--- src/rtl/player_instr_arb.sv ---
// ---------------------------------------------------------------------------
// player_instr_arb
//
// Arbitrates four player-command requesters (set-HP, heal, damage, move) onto
// one 16-bit instruction channel for the player datapath. At most one request
// is granted per IDLE cycle. The granted instruction is held in HOLD until
// the datapath takes it. A gap counter spaces consecutive MOV instructions.
//
// Instruction word: {op[3:0], operand[7:0], 4'b0000}
//
// Ports
//   clk                                clock, all state on posedge
//   rst_n                              asynchronous active-low reset
//   flush                              synchronous clear (page change)
//   shp_valid / shp_ready / shp_val    set-HP requester (payload 8 bit)
//   heal_valid / heal_ready / heal_amt heal requester
//   dmg_valid / dmg_ready / dmg_amt    damage requester
//   mov_valid / mov_ready / mov_dir    move requester
//   instr / instr_valid / instr_ready  instruction channel to the datapath
//   busy                               high while an instruction is held
// ---------------------------------------------------------------------------
module player_instr_arb #(
   parameter int unsigned MOV_GAP = 4
) (
   input  logic        clk,
   input  logic        rst_n,
   input  logic        flush,
   input  logic        shp_valid,
   output logic        shp_ready,
   input  logic [7:0]  shp_val,
   input  logic        heal_valid,
   output logic        heal_ready,
   input  logic [7:0]  heal_amt,
   input  logic        dmg_valid,
   output logic        dmg_ready,
   input  logic [7:0]  dmg_amt,
   input  logic        mov_valid,
   output logic        mov_ready,
   input  logic [7:0]  mov_dir,
   output logic [15:0] instr,
   output logic        instr_valid,
   input  logic        instr_ready,
   output logic        busy
);

   localparam logic [3:0] OP_HPY = 4'b0001;
   localparam logic [3:0] OP_DPY = 4'b0010;
   localparam logic [3:0] OP_MOV = 4'b0101;
   localparam logic [3:0] OP_SHP = 4'b0110;

   // Requester index order: 0 shp, 1 heal, 2 dmg, 3 mov
   localparam logic [15:0] REQ_OPS  = {OP_MOV, OP_DPY, OP_HPY, OP_SHP};
   localparam logic [3:0]  GAP_LOAD = 4'(MOV_GAP);

   typedef enum logic {
      ST_IDLE,
      ST_HOLD
   } state_t;

   state_t      state_reg, state_next;
   logic [15:0] instr_reg, instr_next;
   logic [3:0]  gap_reg, gap_next;
   logic        last_dpy_reg, last_dpy_next;   // 0: heal won last tie-group grant

   logic [3:0]  grant;
   logic [7:0]  req_payload [4];
   logic [15:0] req_word    [4];
   logic [15:0] req_masked  [4];
   logic [15:0] grant_word;
   logic        dmg_zero;

   assign req_payload[0] = shp_val;
   assign req_payload[1] = heal_amt;
   assign req_payload[2] = dmg_amt;
   assign req_payload[3] = mov_dir;

   // Per-requester candidate instruction, masked by the one-hot grant so the
   // selected word can be formed with a plain OR.
   generate
      for (genvar gi = 0; gi < 4; gi++) begin : g_req
         assign req_word[gi]   = {REQ_OPS[gi*4 +: 4], req_payload[gi], 4'b0000};
         assign req_masked[gi] = grant[gi] ? req_word[gi] : 16'h0000;
      end
   endgenerate

   assign grant_word = req_masked[0] | req_masked[1] | req_masked[2] | req_masked[3];

   // Grant selection: only in IDLE and never in a flush cycle.
   always_comb begin
      grant = 4'b0000;
      if (state_reg == ST_IDLE && !flush) begin
         if (shp_valid) begin
            grant[0] = 1'b1;
         end else if (heal_valid && dmg_valid) begin
            // Tie: give it to whichever of the pair did not win last time.
            if (last_dpy_reg) grant[1] = 1'b1;
            else              grant[2] = 1'b1;
         end else if (heal_valid) begin
            grant[1] = 1'b1;
         end else if (dmg_valid) begin
            grant[2] = 1'b1;
         end else if (mov_valid && gap_reg == 4'd0) begin
            grant[3] = 1'b1;
         end
      end
   end

   // Readies are gated with rst_n so they drop the instant reset asserts,
   // even though the requesters may still be presenting valid.
   assign shp_ready  = grant[0] & rst_n;
   assign heal_ready = grant[1] & rst_n;
   assign dmg_ready  = grant[2] & rst_n;
   assign mov_ready  = grant[3] & rst_n;

   // A zero-damage request is consumed without producing an instruction.
   assign dmg_zero = grant[2] && (dmg_amt == 8'd0);

   always_comb begin
      state_next    = state_reg;
      instr_next    = instr_reg;
      last_dpy_next = last_dpy_reg;
      gap_next      = (gap_reg != 4'd0) ? gap_reg - 4'd1 : 4'd0;

      if (flush) begin
         state_next = ST_IDLE;
         instr_next = 16'h0000;
         gap_next   = 4'd0;
      end else if (state_reg == ST_HOLD) begin
         if (instr_ready) begin
            state_next = ST_IDLE;
            // Spacing starts from the moment the MOV leaves the arbiter.
            if (instr_reg[15:12] == OP_MOV) gap_next = GAP_LOAD;
         end
      end else if (grant != 4'b0000) begin
         if (grant[1]) last_dpy_next = 1'b0;
         if (grant[2]) last_dpy_next = 1'b1;
         if (!dmg_zero) begin
            state_next = ST_HOLD;
            instr_next = grant_word;
         end
      end
   end

   always_ff @(posedge clk or negedge rst_n) begin
      if (!rst_n) begin
         state_reg    <= ST_IDLE;
         instr_reg    <= 16'h0000;
         gap_reg      <= 4'd0;
         last_dpy_reg <= 1'b0;
      end else begin
         state_reg    <= state_next;
         instr_reg    <= instr_next;
         gap_reg      <= gap_next;
         last_dpy_reg <= last_dpy_next;
      end
   end

   assign instr       = instr_reg;
   assign instr_valid = (state_reg == ST_HOLD);
   assign busy        = (state_reg == ST_HOLD);

endmodule

--- config.mk ---
export PLATFORM = ihp-sg13g2
export DESIGN_NAME = player_instr_arb
export DESIGN_NICKNAME = d
export VERILOG_FILES = /design/src/rtl/player_instr_arb.sv
export SDC_FILE = /design/constraint.sdc
export NUM_CORES = 1
export LEC_CHECK = 0
export BUFFER_PORTS_ARGS = -buffer_cell sg13g2_buf_4
export CORE_MARGIN = 24
export CORE_UTILIZATION = 48
export CTS_BUF_LIST = sg13g2_buf_16
export DETAILED_ROUTE_END_ITERATION = 7
export HOLD_SLACK_MARGIN = 0.08
export PLACE_DENSITY = 0.91
export SETUP_SLACK_MARGIN = 0.02
export SLEW_MARGIN = 20
export SYNTH_ARGS = -nofsm -noshare
export SYNTH_HDL_FRONTEND = slang
export SYNTH_SLANG_ARGS = --single-unit
--- constraint.sdc ---
create_clock -name clk -period 1.15 [get_ports clk]
set_input_delay 0.23 -clock clk [delete_from_list [all_inputs] [get_ports clk]]
set_output_delay 0.23 -clock clk [all_outputs]
set_load 0.05 [all_outputs]
==> impl_metrics.json <==
{
  "status": "finished, violations left",
  "violations": "negative setup slack",
  "p_per_area_mw_per_mm2": 655,
  "route.detailed.drc": 0,
  "rsz0062_at_grt": "true",
  "end_kind": "output port",
  "dp_hpwl_um": 5690,
  "cts_root_buffer": "buf_16",
  "synth_area_sq_mm": 0.00203,
  "clock_latency_ns": 0.13,
  "p_seq_frac": 0.414,
  "fin_nets": 271,
  "ys_seq_elements": 17,
  "wire_per_inst_um": 30.9,
  "yosys.area.top_type_share": 0.410,
  "io_pins": 62,
  "r2r_start": "gap_reg[2]",
  "clock_sinks": 17,
  "p_leak_uw": 0.0747,
  "drt-total-wl_um": 7180,
  "largest_reg_flops": 11,
  "coreArea_sq_mm": 0.00392,
  "port_buffers": 56,
  "cts_buffer_depth": 2,
  "final_common_cell": "buf_4",
  "postRouteAntennaNets": 0,
  "start_util": 0.518,
  "crit_start": "gap_reg[2]",
  "min_path_type": "in2async",
  "p_sw_frac": 0.223,
  "cts_max_level": 2,
  "setup_viol": 11,
  "dr_total_vias": 1477,
  "place_area_sq_mm": 0.00300,
  "dr.pass1.iters": 4,
  "power_frac_clock": 0.401,
  "worst_ep_required_time_ns": 0.92,
  "layout_common_cells": "54 x buf_4, 26 x buf_1, 17 x nand3_1",
  "setup_slack_ns": -0.117,
  "yosys_warnings": 1,
  "critPathLaunchType": "flop",
  "path_max_fanout": 2,
  "synth_area_leaders": "dfrbpq_1 41%, nand3_1 7.6%, a221oi_1 5.7%",
  "die_w_um": 113,
  "irDropWorstVdd_mv": 5.90,
  "antenna_cells": 0,
  "power.internal_uw": 1680,
  "dr_wl_metal3_um": 2520,
  "total_power_uw": 2160,
  "crit_type": "reg2out",
  "hold_violations": 0,
  "wl_metal2_um": 3720,
  "cts_hold_buf": 0,
  "drt_iter0_drc": 235,
  "dr_wl_metal4_um": 938,
  "worst_pin_slew_ns": 0.231,
  "vias_per_cell": 6.37,
  "tap_cells": 0,
  "timing.final.crit_share": 1.10,
  "grt_max_degree": 9,
  "antenna_found_initial": 0,
  "area_delta_synth_final_pct": 62.4,
  "numCtsBuffers": 5,
  "slew_headroom": 0.908,
  "die_y_um": 113,
  "cap_viol_max_count": 0,
  "synth_cells": 145,
  "r2r_setup_slack_ns": -0.05,
  "synth_top_cell_by_area": "dfrbpq_1",
  "grt_usage": 0.0794,
  "fin_area_sq_mm": 0.00330,
  "placementRows": 16,
  "routabilityCongestion": 0.540,
  "dp_slack_ns": -0.0575,
  "clock_skew_ns": 0.00226,
  "post_synth.cell_area_avg_sq_um": 14.0,
  "ys_types": 25,
  "cp_data_arrival_time_ns": 1.04,
  "final_layout_size_suffix_gt1_frac": 0.341,
  "drv_fanout": 0,
  "cts_tree": "built",
  "min_period_ns": 1.27,
  "fmax_mhz": 789,
  "ys_seq_area_frac": 0.410,
  "p_sw_uw": 482,
  "dr.max_layer_used": "Metal4",
  "grt_first_pass_wirelength_um": 10500,
  "pwr-share-comb": 0.184,
  "finalMaxSlewViolations": 0,
  "first_global_vias": 1471,
  "grt.overflow.total": 0,
  "clkTransAtPathRegs_ns": 0.02,
  "fin_util": 0.841,
  "die-area_sq_mm": 0.0128
}
routing by layer:
metal   GRT usage  vias to the layer above
Metal2      0.226                      656
Metal3     0.0966                      120
Metal4     0.0125                        0
Metal1          -                      701
Metal5          0                        -
area by class of cell:
type                    instances  area, sq um
repair buffers                 89         1100
multi-input cells             100         1010
flip-flops and latches         17          836
fillers                       141          622
clock buffers                   5          227
inverters                      13         70.8
tie cells                       5         36.3
clock inverters                 3         16.3
metrics by stage:
step                instances  TNS [ns]  hold slack [ns]
global route              232     -1.36            0.311
floorplan                 149   -0.0299            0.274
finish                    232    -0.437            0.312
global placement          220         0            0.302
detailed placement        220    -0.147            0.310
CTS                       231   -0.0770            0.309
cell families (layout without fill, tap and decap cells):
group                  Yosys count  in the layout  share of synthesized area
AOI/OAI and AO/OA               30             30                      0.162
buffers and inverters           27            110                     0.0929
DFF                             17             17                      0.410
other                            1              5                    0.00357
and+or+nand+nor                 70             70                      0.332
timing repair:
item / in CTS / in global routing
resized for setup: 2 / 6
endpoints found under the setup margin: 4 / 14
setup buffers: 4 / 2
pin swaps: 6 / 5
worst paths after layout:
| path | cells past startpoint | to |
|---|---|---|
| min | 1 | last_dpy_reg |
| min in group clk | 2 | instr[7] |
| min reg2reg | 2 | instr[7] |
| max | 5 | mov_ready |
| max in group asynchronous | 2 | gap_reg[3] |
| max reg2reg | 7 | instr[13] |
power by group through the flow:
stage                     registers (uW)  clock network [uW]  logic (uW)
after CTS                            895                 865         393
after floorplan                      961                   0         139
final                                895                 867         399
after global routing                 901                 890         425
after global placement               898                   0         370
after detailed placement             902                   0         381
synthesized netlist by cell type:
cell      count
nor2_1        4
a21oi_1       8
tielo         1
and3_1        3
a221oi_1      8
inv_1        13
nor4_2        1
and2_1        5
nor4_1        3
or2_1         3
nand2_2       1
buf_1         8
nand2b_1      5
dfrbpq_1     17
nand2_1      10
buf_2         5
buf_4         1
a22oi_1       1
nor3_2        2
nor2b_1       2
a21o_1        3
nand4_1      10
nand3_1      17
o21ai_1      10
nor3_1        4
critical path, stage by stage, from the launching register on:
cell      delay (ns)
dfrbpq_1        0.18
nor4_2          0.16
nand4_1         0.18
nor3_2          0.14
and2_2          0.15
buf_8           0.09
Note: power is estimated with default switching activity, not from simulation.
